File: config.mk
export PLATFORM = asap7
export DESIGN_NAME = vector_mem_seq
export DESIGN_NICKNAME = d
export VERILOG_FILES = /design/src/rtl/vector_mem_seq.sv
export SDC_FILE = /design/constraint.sdc
export NUM_CORES = 1
export LEC_CHECK = 0
export BUFFER_PORTS_ARGS = -buffer_cell BUFx4_ASAP7_75t_R
export CORE_AREA = 3 3 23 33.2
export CORNER = BC
export DETAILED_ROUTE_END_ITERATION = 10
export DIE_AREA = 0 0 26 36.2
export PLACE_DENSITY = 0.95
export REMOVE_ABC_BUFFERS = 1
export SLEW_MARGIN = 20
export SYNTH_ARGS = -nofsm -noshare
export SYNTH_HDL_FRONTEND = slang
export SYNTH_SLANG_ARGS = --single-unit
File: constraint.sdc
# times in ps, capacitances in fF
create_clock -name clk -period 668 [get_ports clk]
set_input_delay 66.8 -clock clk [delete_from_list [all_inputs] [get_ports clk]]
set_output_delay 66.8 -clock clk [all_outputs]
set_load 3 [all_outputs]
File: src/rtl/vector_mem_seq.sv
// Vector load/store sequencer: serializes a 256-bit VST into 16 element writes, and
// gathers 16 element reads into a 256-bit VLD result.
module vector_mem_seq #(
  parameter int unsigned ELEM_W = 16,
  parameter int unsigned ELEMS  = 16
) (
  input  logic                     clk,
  input  logic                     rst,
  input  logic                     start,
  input  logic [3:0]               functype,
  input  logic [15:0]              addr,
  input  logic [ELEM_W*ELEMS-1:0]  storeData,
  output logic [15:0]              memAddr,
  output logic [ELEM_W-1:0]        memWrData,
  output logic                     memWr,
  output logic                     memRd,
  input  logic [ELEM_W-1:0]        memRdData,
  output logic [ELEM_W*ELEMS-1:0]  loadData,
  output logic                     loadValid,
  output logic                     busy,
  output logic                     done
);

  localparam int unsigned CW = $clog2(ELEMS);
  localparam logic [3:0] FnVld = 4'b0100;
  localparam logic [3:0] FnVst = 4'b0101;

  typedef enum logic [2:0] {StIdle, StStore, StLoad, StDrain, StDone} state_e;

  state_e            state_q, state_d;
  logic [CW-1:0]     cnt_q, cnt_d;
  logic [CW-1:0]     cap_q;
  logic              rd_q;
  logic              is_vld_q;
  logic [15:0]       base_q;
  logic [ELEM_W-1:0] st_lanes_q [ELEMS];
  logic [ELEM_W-1:0] ld_lanes_q [ELEMS];

  logic accept;
  logic last;

  assign accept = start && !busy && (functype == FnVld || functype == FnVst);
  assign last   = (cnt_q == CW'(ELEMS - 1));

  always_comb begin
    state_d = state_q;
    cnt_d   = cnt_q;
    unique case (state_q)
      StIdle, StDone: begin
        if (accept) begin
          state_d = (functype == FnVst) ? StStore : StLoad;
          cnt_d   = '0;
        end else begin
          state_d = StIdle;
        end
      end
      StStore: begin
        cnt_d = cnt_q + 1'b1;
        if (last) state_d = StDone;
      end
      StLoad: begin
        cnt_d = cnt_q + 1'b1;
        if (last) state_d = StDrain;
      end
      StDrain: state_d = StDone;
      default: state_d = StIdle;
    endcase
  end

  // Bus outputs are decoded from state so that reset forces them low on the next cycle.
  always_comb begin
    memAddr   = '0;
    memWrData = '0;
    memWr     = 1'b0;
    memRd     = 1'b0;
    busy      = 1'b0;
    done      = 1'b0;
    loadValid = 1'b0;
    unique case (state_q)
      StStore: begin
        memWr     = 1'b1;
        memAddr   = base_q + 16'(cnt_q);
        memWrData = st_lanes_q[cnt_q];
        busy      = 1'b1;
      end
      StLoad: begin
        memRd   = 1'b1;
        memAddr = base_q + 16'(cnt_q);
        busy    = 1'b1;
      end
      StDrain: busy = 1'b1;
      StDone: begin
        done      = 1'b1;
        loadValid = is_vld_q;
      end
      default: ;
    endcase
  end

  always_ff @(posedge clk) begin
    if (rst) begin
      state_q  <= StIdle;
      cnt_q    <= '0;
      cap_q    <= '0;
      rd_q     <= 1'b0;
      is_vld_q <= 1'b0;
      base_q   <= '0;
      for (int i = 0; i < int'(ELEMS); i++) ld_lanes_q[i] <= '0;
    end else begin
      state_q <= state_d;
      cnt_q   <= cnt_d;
      // Read data arrives one cycle after the strobe; rd_q marks the capture cycle.
      rd_q    <= memRd;
      if (accept) begin
        base_q   <= addr;
        is_vld_q <= (functype == FnVld);
        cap_q    <= '0;
        if (functype == FnVst) begin
          for (int i = 0; i < int'(ELEMS); i++) begin
            st_lanes_q[i] <= storeData[i*ELEM_W +: ELEM_W];
          end
        end
      end
      if (rd_q) begin
        ld_lanes_q[cap_q] <= memRdData;
        cap_q             <= cap_q + 1'b1;
      end
    end
  end

  for (genvar g = 0; g < int'(ELEMS); g++) begin : g_load
    assign loadData[g*ELEM_W +: ELEM_W] = ld_lanes_q[g];
  end

endmodule
==> results of run 1 <==
[logic make-up after synthesis]
logic type / Yosys count / share of synthesized area (%)
flip-flops: 545 / 44.7
adder cells (fa/ha/maj): 2 / 0.0943
XOR/XNOR: 16 / 0.721
AND/OR/NAND/NOR: 556 / 13.8
AO/OA/AOI/OAI: 983 / 29.0
buffers and inverters: 644 / 11.7
[worst max-delay path: stages, from the launching register on]
cell,delay [ps]
DFFHQNx1,40
BUFx6f,24
INVx1,82
OA211x2,69
OR3x1,21
OA211x2,28
OA21x2,18
BUFx4,21
[path summary, 6_finish.rpt]
| check | end | depth (start not counted) |
|---|---|---|
| min reg2reg | is_vld_q | 1 |
| min | st_lanes_q[7][13] | 2 |
| max | memWrData[4] | 7 |
| max reg2reg | ld_lanes_q[9][14] | 5 |
[stage by stage]
step | setup TNS, ps | cell area (um2) | power [mW]
floorplan | -242123 | 331 | 2.13
global placement | 0 | 400 | 2.15
detailed placement | 0 | 400 | 2.17
CTS | 0 | 411 | 2.99
global route | 0 | 411 | 3.06
finish | 0 | 411 | 3.00
[cells in the mapped netlist, drive strengths merged, types with 4 or more instances]
library cell    n
AND2           36
AND3           33
AO21          275
AO32          225
BUF           256
DFFHQN        545
INV           388
NAND2         146
NOR2          264
OA21          278
OA211         145
OAI21          52
OR2             4
OR3            58
OR4             8
XOR2           13
[metal layers]
metal	up-vias	GRT usage (%)	wire length [um]	part of all wire, %
M6	0	0	0	0
M2	13863	23.2	2800	28
M5	2	4.56	640	6.4
M3	2415	22.9	4420	44
M1	10070	-	-	-
M7	-	0	0	0
M4	308	9.54	2210	22
[registers in the layout, indices dropped and copies added (netlist names), named ones only]
register	count
st_lanes_q	256
state_q	3
cnt_q	4
ld_lanes_q	256
cap_q	4
is_vld_q	1
base_q	16
rd_q	1
[power groups by stage]
stage	sequential, mW	clock (mW)	combinational, mW
floorplan	1.63	0	0.492
global placement	1.64	0	0.514
detailed placement	1.64	0	0.525
CTS	1.60	0.864	0.529
global route	1.61	0.895	0.554
finish	1.60	0.866	0.532
[area by class of cell]
cell class              count  area [um2]  share of cell area (%)
repair buffers            605        62.1                    15.1
inverters                 388        17.0                    4.15
flip-flops and latches    545         159                    38.7
clock buffers              39        10.3                    2.51
clock inverters             5       0.933                   0.227
multi-input cells        1557         155                    37.8
well taps                 220        6.42                    1.56
==> impl_results.md, run 1 <==
* Post-synthesis sequential area ratio at 44.7%
* Clk network pwr share at 28.9%
* Share of power burned in registers at 53.4%
* Total grt overflow at 0
* IO Count at 588
* Yosys cell types at 39
* Worst setup EP type: output port
* Hold buffers post-CTS at 0
* Largest net degree at the start of global routing at 195
* Synth Instances at 2746
* Rows at 110
* Leading cell types by total area after synthesis: DFFHQNx1 (45%), OA21x2 (8.0%), AO32x1 (7.4%), AO21x1 (6.5%), NOR2x1 (6.5%)
* Die Wd at 26 um
* Die area at 941 um2
* Switching share of power at 24.8%
* Drt wl/cell at 3.00 um
* Vias per Instance at 7.94
* Layout cell share with drive strength beyond 1 at 36.8%
* Commonest non-fill, non-tap cell in the layout: BUFx4
* Initial Util at 60.1%
* Net count, final at 3418
* Worst hold start: storeData[125]
* DP Worst Slack at 259 ps
* FF-to-FF Start: cap_q[0]
* Via Count at 26658
* PwrDens at 7290 nW/um2
* Syn-to-layout area delta at 15.6%
* Min-delay worst type: primary input to flop
* Layout Utilization at 69.5%
* Worst setup margin at 184 ps
* Skew final at 7.32 ps
* Required time of the critical path at 601 ps
* Worst EP arrival at 417 ps
* Die Ht at 36.2 um
* Placed Cells incl. Taps at 3314
* Ys async rst share at 0%
* Peak Freq at 2.07 GHz
* First-pass DRT Iterations at 4
* Layout Cells excl Fill at 3359
* CTS root buf: BUFx8
* Worst-margin pin slew at 248 ps
* Crit Path Category: flop to output port
* Worst skew pair latency at 74 ps
* Unrepaired setup endpoints after global routing: false
* CTS tree: done
* Combinational Power Share at 17.7%
* Final Hold Viols at 0
* Fill cells at 2525
* Largest area contributor in the netlist: DFFHQNx1
* Total CTS buffers at 25
* CTS max path bufs at 3
* Most frequent cells in the layout: BUFx4 (587), DFFHQNx1 (541), INVx1 (384), OA21x2 (278), AO21x1 (265)
* Worst slew margin at 22.5%
* Seq cells post-synth at 545
* Post-CTS setup buffer count at 0
* H-tree depth at 1
* Number of global-route vias before repair at 24207
* Gpl congestion at 0.586
* # DRC at 0
* Worst Path Max Fanout at 65
* Share of the synthesized area in the top cell type at 44.7%
* Minimum clock period at 484 ps
* Setup crit start kind: flop
* Ant. Diodes at 0
* Post-route ant nets at 0
* Sw power at 0.742 mW
* Clock sink count at 545
* Synthesis Warnings at 1
* Total Routed Length at 10.1 mm
* Hpwl dp at 7.52 mm
* Status: finished clean
* Synth Cell Area at 356 um2
* Slew Viols, Final at 0
* PortBufs at 587
* Max-cap viol count at 0
* Synth Area per Inst at 0.130 um2
* Top FF cell, synth: DFFHQNx1
* DRT iter0 DRCs at 1021
* Reg2reg setup slack at 312 ps
* Clock slew at reported path FFs at 17 ps
* Final period util at 72.5%
* Core Footprint at 592 um2
* First-pass GRT wire length at 14.5 mm
* Internal Power at 2.25 mW
* Total track usage at 12.2%
* Min Hold Slack at 7.36 ps
* Setup Viol. Count Final at 0
* P_leak at 275 nW
* Post-CTS Resized at 0
* VDD IR-drop max at 3.09 mV
Power figures use the tool's default switching activity.
==> run 2: changes to the inputs <==
Settings changed: CORE_AREA 3 3 23 33.2 to 3 3 23.7 34.2, DIE_AREA 0 0 26 36.2 to 0 0 26.7 37.2, PLACE_DENSITY 0.95 to 0.92.
Clock period 668 ps to 450 ps, I/O delays scaled along.
==> run 2 against run 1 <==
The run now ends with slew limit, setup timing unresolved. Clock power is 47% higher. Non-clock buffer count rose by 556. First-iteration DRC count decreased by 2.4%. Clock skew up 3.7 ps. Cell area grew 10%. Register-to-register slack worse by 190 ps. Global-route usage increased by 1.5 points. Worst setup slack worse by 200 ps.
==> impl_results.md, run 2 (synthesis results as in run 1) <==
* Status: finished with violations
* Failing checks: slew limit, setup timing
* Unrepaired setup endpoints after global routing: false
* Peak Freq at 2.14 GHz
* Post-CTS setup buffer count at 0 (unchanged)
* Ant. Diodes at 0 (unchanged)
* Most frequent cells in the layout: BUFx4 (587), DFFHQNx1 (540), BUFx2 (538), INVx1 (384), OA21x2 (278)
* Max-cap viol count at 0 (unchanged)
* CTS root buf: BUFx8
* Layout Cells excl Fill at 3924 (+17%)
* CTS tree: done
* Syn-to-layout area delta at 27.4%
* Largest net degree at the start of global routing at 168 (-14%)
* Core Footprint at 635 um2 (+7.3%)
* Minimum clock period at 467 ps
* Worst slew margin at -2.34% (-25 points)
* Final period util at 104%
* Pwr Total at 4.64 mW (+55%)
* Setup Viol. Count Final at 5 (+5)
* Net count, final at 3974 (+16%)
* Min Hold Slack at 0.181 ps (-7.18 ps)
* Reg2reg setup slack at 118 ps (-194 ps)
* Total grt overflow at 0 (unchanged)
* P_leak at 303 nW (+10%)
* First-pass DRT Iterations at 5 (+1)
* Slew Viols, Final at 11 (+11)
* Total track usage at 13.7% (+1.5 points)
* Post-route ant nets at 0 (unchanged)
* Vias per Instance at 7.99 (+0.72%)
* PortBufs at 587 (unchanged)
* Die Ht at 37.2 um (+2.8%)
* Rows at 114 (+3.6%)
* Clock slew at reported path FFs at 27 ps (+10 ps)
* Worst setup margin at -16.6 ps (-201 ps)
* Placed Cells incl. Taps at 3343 (+0.88%)
* Die area at 993 um2 (+5.5%)
* Total CTS buffers at 25 (unchanged)
* PwrDens at 10200 nW/um2 (+40%)
* Drt wl/cell at 3.17 um (+5.8%)
* Crit Path Category: flop to output port
* DRT iter0 DRCs at 997 (-2.4%)
* # DRC at 0 (unchanged)
* Commonest non-fill, non-tap cell in the layout: BUFx4
* Clock sink count at 545 (unchanged)
* Required time of the critical path at 405 ps (-196 ps)
* VDD IR-drop max at 5.31 mV (+72%)
* CTS max path bufs at 3 (unchanged)
* DP Worst Slack at 137 ps (-122 ps)
* Skew final at 11.1 ps (+3.74 ps)
* Hpwl dp at 7.46 mm (-0.75%)
* Die Wd at 26.7 um (+2.7%)
* Number of global-route vias before repair at 27658 (+14%)
* Top Registers: ld_lanes_q (256), st_lanes_q (256), base_q (16)
* Worst skew pair latency at 78 ps (+5 ps)
* Worst Path Max Fanout at 64 (-1.5%)
* Worst-margin pin slew at 327 ps (+79.5 ps)
* Worst EP arrival at 422 ps (+4 ps)
* Total negative slack at -45.1 ps (-45.1 ps)
* Setup crit start kind: flop
* Initial Util at 56.0% (-4.1 points)
* Layout cell share with drive strength beyond 1 at 46.3% (+9.6 points)
* Total Routed Length at 12.4 mm (+24%)
* IO Count at 588 (unchanged)
* Min-delay worst type: primary input to flop
* Via Count at 31365 (+18%)
* Gpl congestion at 0.581 (-0.82%)
* Final Hold Viols at 0 (unchanged)
* First-pass GRT wire length at 17.2 mm (+19%)
* H-tree depth at 1 (unchanged)
* Worst setup EP type: output port
==> run 2: changes by cell type in the layout (fill, tap and decap cells not counted), moves of 2 or more <==
cell / change
BUFx2: +535
BUFx3: +15
BUFx12: -5
BUFx24: +5
INVx5: +3
BUFx4f: +2
BUFx6f: +2
INVx3: +2
==> run 2: final cells by class <==
| type | count | area (um2) |
|---|---|---|
| well taps | 228 | 6.65 |
| repair buffers | 1161 | 104 |
| clock inverters | 8 | 0.919 |
| clock buffers | 37 | 9.84 |
| flip-flops and latches | 545 | 159 |
| inverters | 388 | 17.0 |
| multi-input cells | 1557 | 155 |
| fillers | 2216 | 182 |
==> run 2: power by group <==
group	switching [mW]	total (mW)	internal, mW
clock	0.648	1.27	0.626
combinational	0.387	0.966	0.579
sequential	0.211	2.40	2.19
total	1.25	4.64	3.39
==> run 2: metal layers <==
metal	up-vias	share of wire, %	track usage, %	routed length [um]
M6	0	0.016	0	2
M1	11184	-	-	-
M5	16	4.1	3.28	511
M4	438	21	9.45	2620
M7	-	0	0	0
M2	16215	28	27.2	3460
M3	3512	47	27.3	5850
==> run 2: final timing paths <==
path	depth (start not counted)	from	endpoint
worst min register to register	1	is_vld_q	is_vld_q
worst min-delay path	2	memRdData[11]	ld_lanes_q[8][11]
worst max-delay path	6	flop	memWrData[13]
worst max register to register	5	state_q[2]	st_lanes_q[11][2]
==> run 2: worst max-delay path, cell delays in order (launching register included) <==
cell      delay (ps)
DFFHQNx2          44
BUFx3             34
OA211x2           90
OR3x1             24
AND3x1            16
OA21x2            18
BUFx4             21
==> run 2: stage by stage <==
step / cell area [um2] / util, %
3_5_place_dp: 403 / 63.5
6_report: 453 / 71.4
4_1_cts: 452 / 71.2
2_1_floorplan: 331 / -
5_1_grt: 453 / 71.4
3_3_place_gp: 403 / 63.5
==> run 2: timing repair <==
| action | 4_1_cts | 5_1_grt |
|---|---|---|
| hold buffers | 523 | 12 |
| gates resized for setup | 0 | 0 |
| hold endpoints to repair | 288 | 18 |
==> run 3: changes to the inputs <==
Settings changed: MAX_ROUTING_LAYER set to M5.
==> run 3 against run 2 <==
The run ends with slew limit unresolved. Worst setup slack gained 37 ps. Fmax grew 8.7%. Worst hold slack gained 4.0 ps. Die area is the same. Sequential share of layout area is essentially flat. Critical endpoint is now memWrData[6]. Largest power group unchanged. Highest routed layer is now M5.
==> impl_results.md, run 3 (synthesis results as in run 1) <==
* CP top delay family: compound AO/OA/AOI/OAI gates
* Rows at 114 (unchanged)
* Peak Freq at 2.33 GHz (+8.7%)
* Crit-path slowest cell: DFFHQNx3
* Vias per Instance at 7.81 (-2.3%)
* Worst slew margin at -4.51% (-2.2 points)
* Die Wd at 26.7 um (unchanged)
* Final Hold Viols at 0 (unchanged)
* Skew final at 8.38 ps (-2.68 ps)
* FF-to-FF Start: rd_q
* Worst EP arrival at 384 ps (-37 ps)
* Minimum clock period at 429 ps (-37.2 ps)
* WP depth at 6 (unchanged)
* Drt wl/cell at 3.08 um (-2.8%)
* Fill cells at 2180 (-1.6%)
* First-pass GRT wire length at 17.4 mm (+1.2%)
* Min Hold Slack at 4.19 ps (+4.01 ps)
* Syn-to-layout area delta at 27.6%
* IO Count at 588 (unchanged)
* DRT iter0 DRCs at 956 (-4.1%)
* Required time of the critical path at 405 ps (about the same)
* M4 usage at 7.95% (-1.5 points)
* Reg2reg setup slack at 171 ps (+53 ps)
* Post-route cell area at 454 um2 (+0.12%)
* DP Worst Slack at 142 ps (+4.77 ps)
* Crit-path most repeated cell: OA211x2
* PwrDens at 10200 nW/um2 (-0.27%)
* Commonest non-fill, non-tap cell in the layout: BUFx4
* Setup Viol. Count Final at 0 (-5)
* Post-CTS Resized at 0 (unchanged)
* Gpl congestion at 0.619 (+6.5%)
* # DRC at 0 (unchanged)
* Post-CTS setup buffer count at 0 (unchanged)
* FF-to-FF End: ld_lanes_q[1][5]
* Core Footprint at 635 um2 (unchanged)
* Number of global-route vias before repair at 27785 (+0.46%)
* Total Routed Length at 12.2 mm (-2.2%)
* Initial Util at 56.0% (unchanged)
* Dpl cell area at 403 um2 (-0.13%)
* M3 WL at 5.81 mm (-0.77%)
* Total CTS buffers at 26 (+4.0%)
* Post-route ant nets at 0 (unchanged)
* PortBufs at 587 (unchanged)
* Clock slew at reported path FFs at 17 ps (-10 ps)
* Final period util at 95.4% (-8.3 points)
* Worst skew pair latency at 76 ps (-2 ps)
* Ant. Diodes at 0 (unchanged)
* CP peak stage delay at 82 ps (-9 ps)
* Layout cell share with drive strength beyond 1 at 46.7% (+0.35 points)
* VDD IR-drop max at 4.71 mV (-11%)
* Slew Viols, Final at 68 (+57)
* Hpwl dp at 7.51 mm (+0.61%)
* Reg2Reg Depth at 5 (unchanged)
* Critical path endpoint: memWrData[6]
* Max-cap viol count at 0 (unchanged)
* M2 Routed Length at 3.56 mm (+3.0%)
* Worst setup EP type: output port
* GR peak layer: M2
* WP buf/inv at 2 (unchanged)
* Total negative slack at 0 ps (+45.1 ps)
* Worst setup margin at 20.6 ps (+37.2 ps)
* Min-delay worst type: primary input to flop
* Most frequent cells in the layout: BUFx4 (587), BUFx2 (557), DFFHQNx1 (540), INVx1 (384), OA21x2 (278)
* First-pass DRT Iterations at 7 (+2)
* Layout Utilization at 71.5% (+0.085 points)
* CTS max path bufs at 3 (unchanged)
* Clock sink count at 545 (unchanged)
* P_leak at 302 nW (-0.30%)
* Total track usage at 18.1% (+4.4 points)
* CTS tree: done
* Die Ht at 37.2 um (unchanged)
* Status: finished with violations
* M3 Use GR at 28.3% (+0.96 points)
* Setup crit start kind: flop
* Crit Path Category: flop to output port
* Unrepaired setup endpoints after global routing: false
* Total grt overflow at 0 (unchanged)
* Worst-margin pin slew at 334 ps (+6.97 ps)
* Failing checks: slew limit
* Largest net degree at the start of global routing at 172 (+2.4%)
* Net count, final at 3997 (+0.58%)
* Die area at 993 um2 (unchanged)
* Top Registers: ld_lanes_q (256), st_lanes_q (256), base_q (16)
* H-tree depth at 1 (unchanged)
* Worst Path Max Fanout at 54 (-16%)
* GRT M2 Usage at 28.3% (+1.1 points)
* Critical-path cell list: BUFx6f -> OA211x2 -> OR3x1 -> OA211x2 -> OA21x2 -> BUFx4
* DR WL M4 at 2.34 mm (-11%)
* CTS root buf: BUFx8
* Via Count at 30842 (-1.7%)
run 3: changes by cell type in the layout (fill, tap and decap cells not counted), sizes merged:
| cell | before | now |
|---|---|---|
| BUF | 1198 | 1223 |
| INV | 395 | 394 |
run 3: area by class of cell:
cell class              instances  area [um2]  share of cell area (%)
flip-flops and latches        545         159                    35.0
multi-input cells            1557         155                    34.2
repair buffers               1183         105                    23.1
inverters                     388        17.0                    3.76
clock buffers                  40        10.1                    2.22
well taps                     228        6.65                    1.47
clock inverters                 7       0.831                   0.183
run 3: per-layer routing:
layer / vias to the layer above / share of wire, %
M7: - / 0
M6: 0 / 0
M5: 0 / 3.8
M4: 301 / 19
M3: 3294 / 48
M2: 16017 / 29
M1: 11230 / -
run 3: worst min-delay path by stage:
stage,from,endpoint,cells past startpoint
2_1_floorplan,is_vld_q,is_vld_q,1
3_3_place_gp,is_vld_q,is_vld_q,1
3_5_place_dp,is_vld_q,is_vld_q,1
4_1_cts,storeData[53],st_lanes_q[3][5],3
5_1_grt,addr[14],base_q[14],3
6_report,addr[13],base_q[13],3
run 3: per-stage QoR:
stage / cells / power [mW]
finish: 3948 / 4.63
floorplan: 2490 / 3.16
global route: 3948 / 4.69
global placement: 3349 / 3.20
CTS: 3940 / 4.54
detailed placement: 3349 / 3.21
run 3: worst min-delay path, delay by kind of cell:
family | cells | cell delay [ps]
buffers and inverters | 2 | 27
AO/OA/AOI/OAI | 1 | 21
run 3: what timing repair did:
item | 4_1_cts | 5_1_grt
hold buffers | 544 | 8
endpoints found under the hold margin | 334 | 8
endpoints found under the setup margin | 0 | 0
run 3: report_power, final:
group | internal [mW] | leakage (nW) | switching (mW) | total (mW)
Sequential | 2.19 | 85.8 | 0.206 | 2.39
Clock | 0.633 | 10.3 | 0.653 | 1.29
Combinational | 0.579 | 206 | 0.372 | 0.951
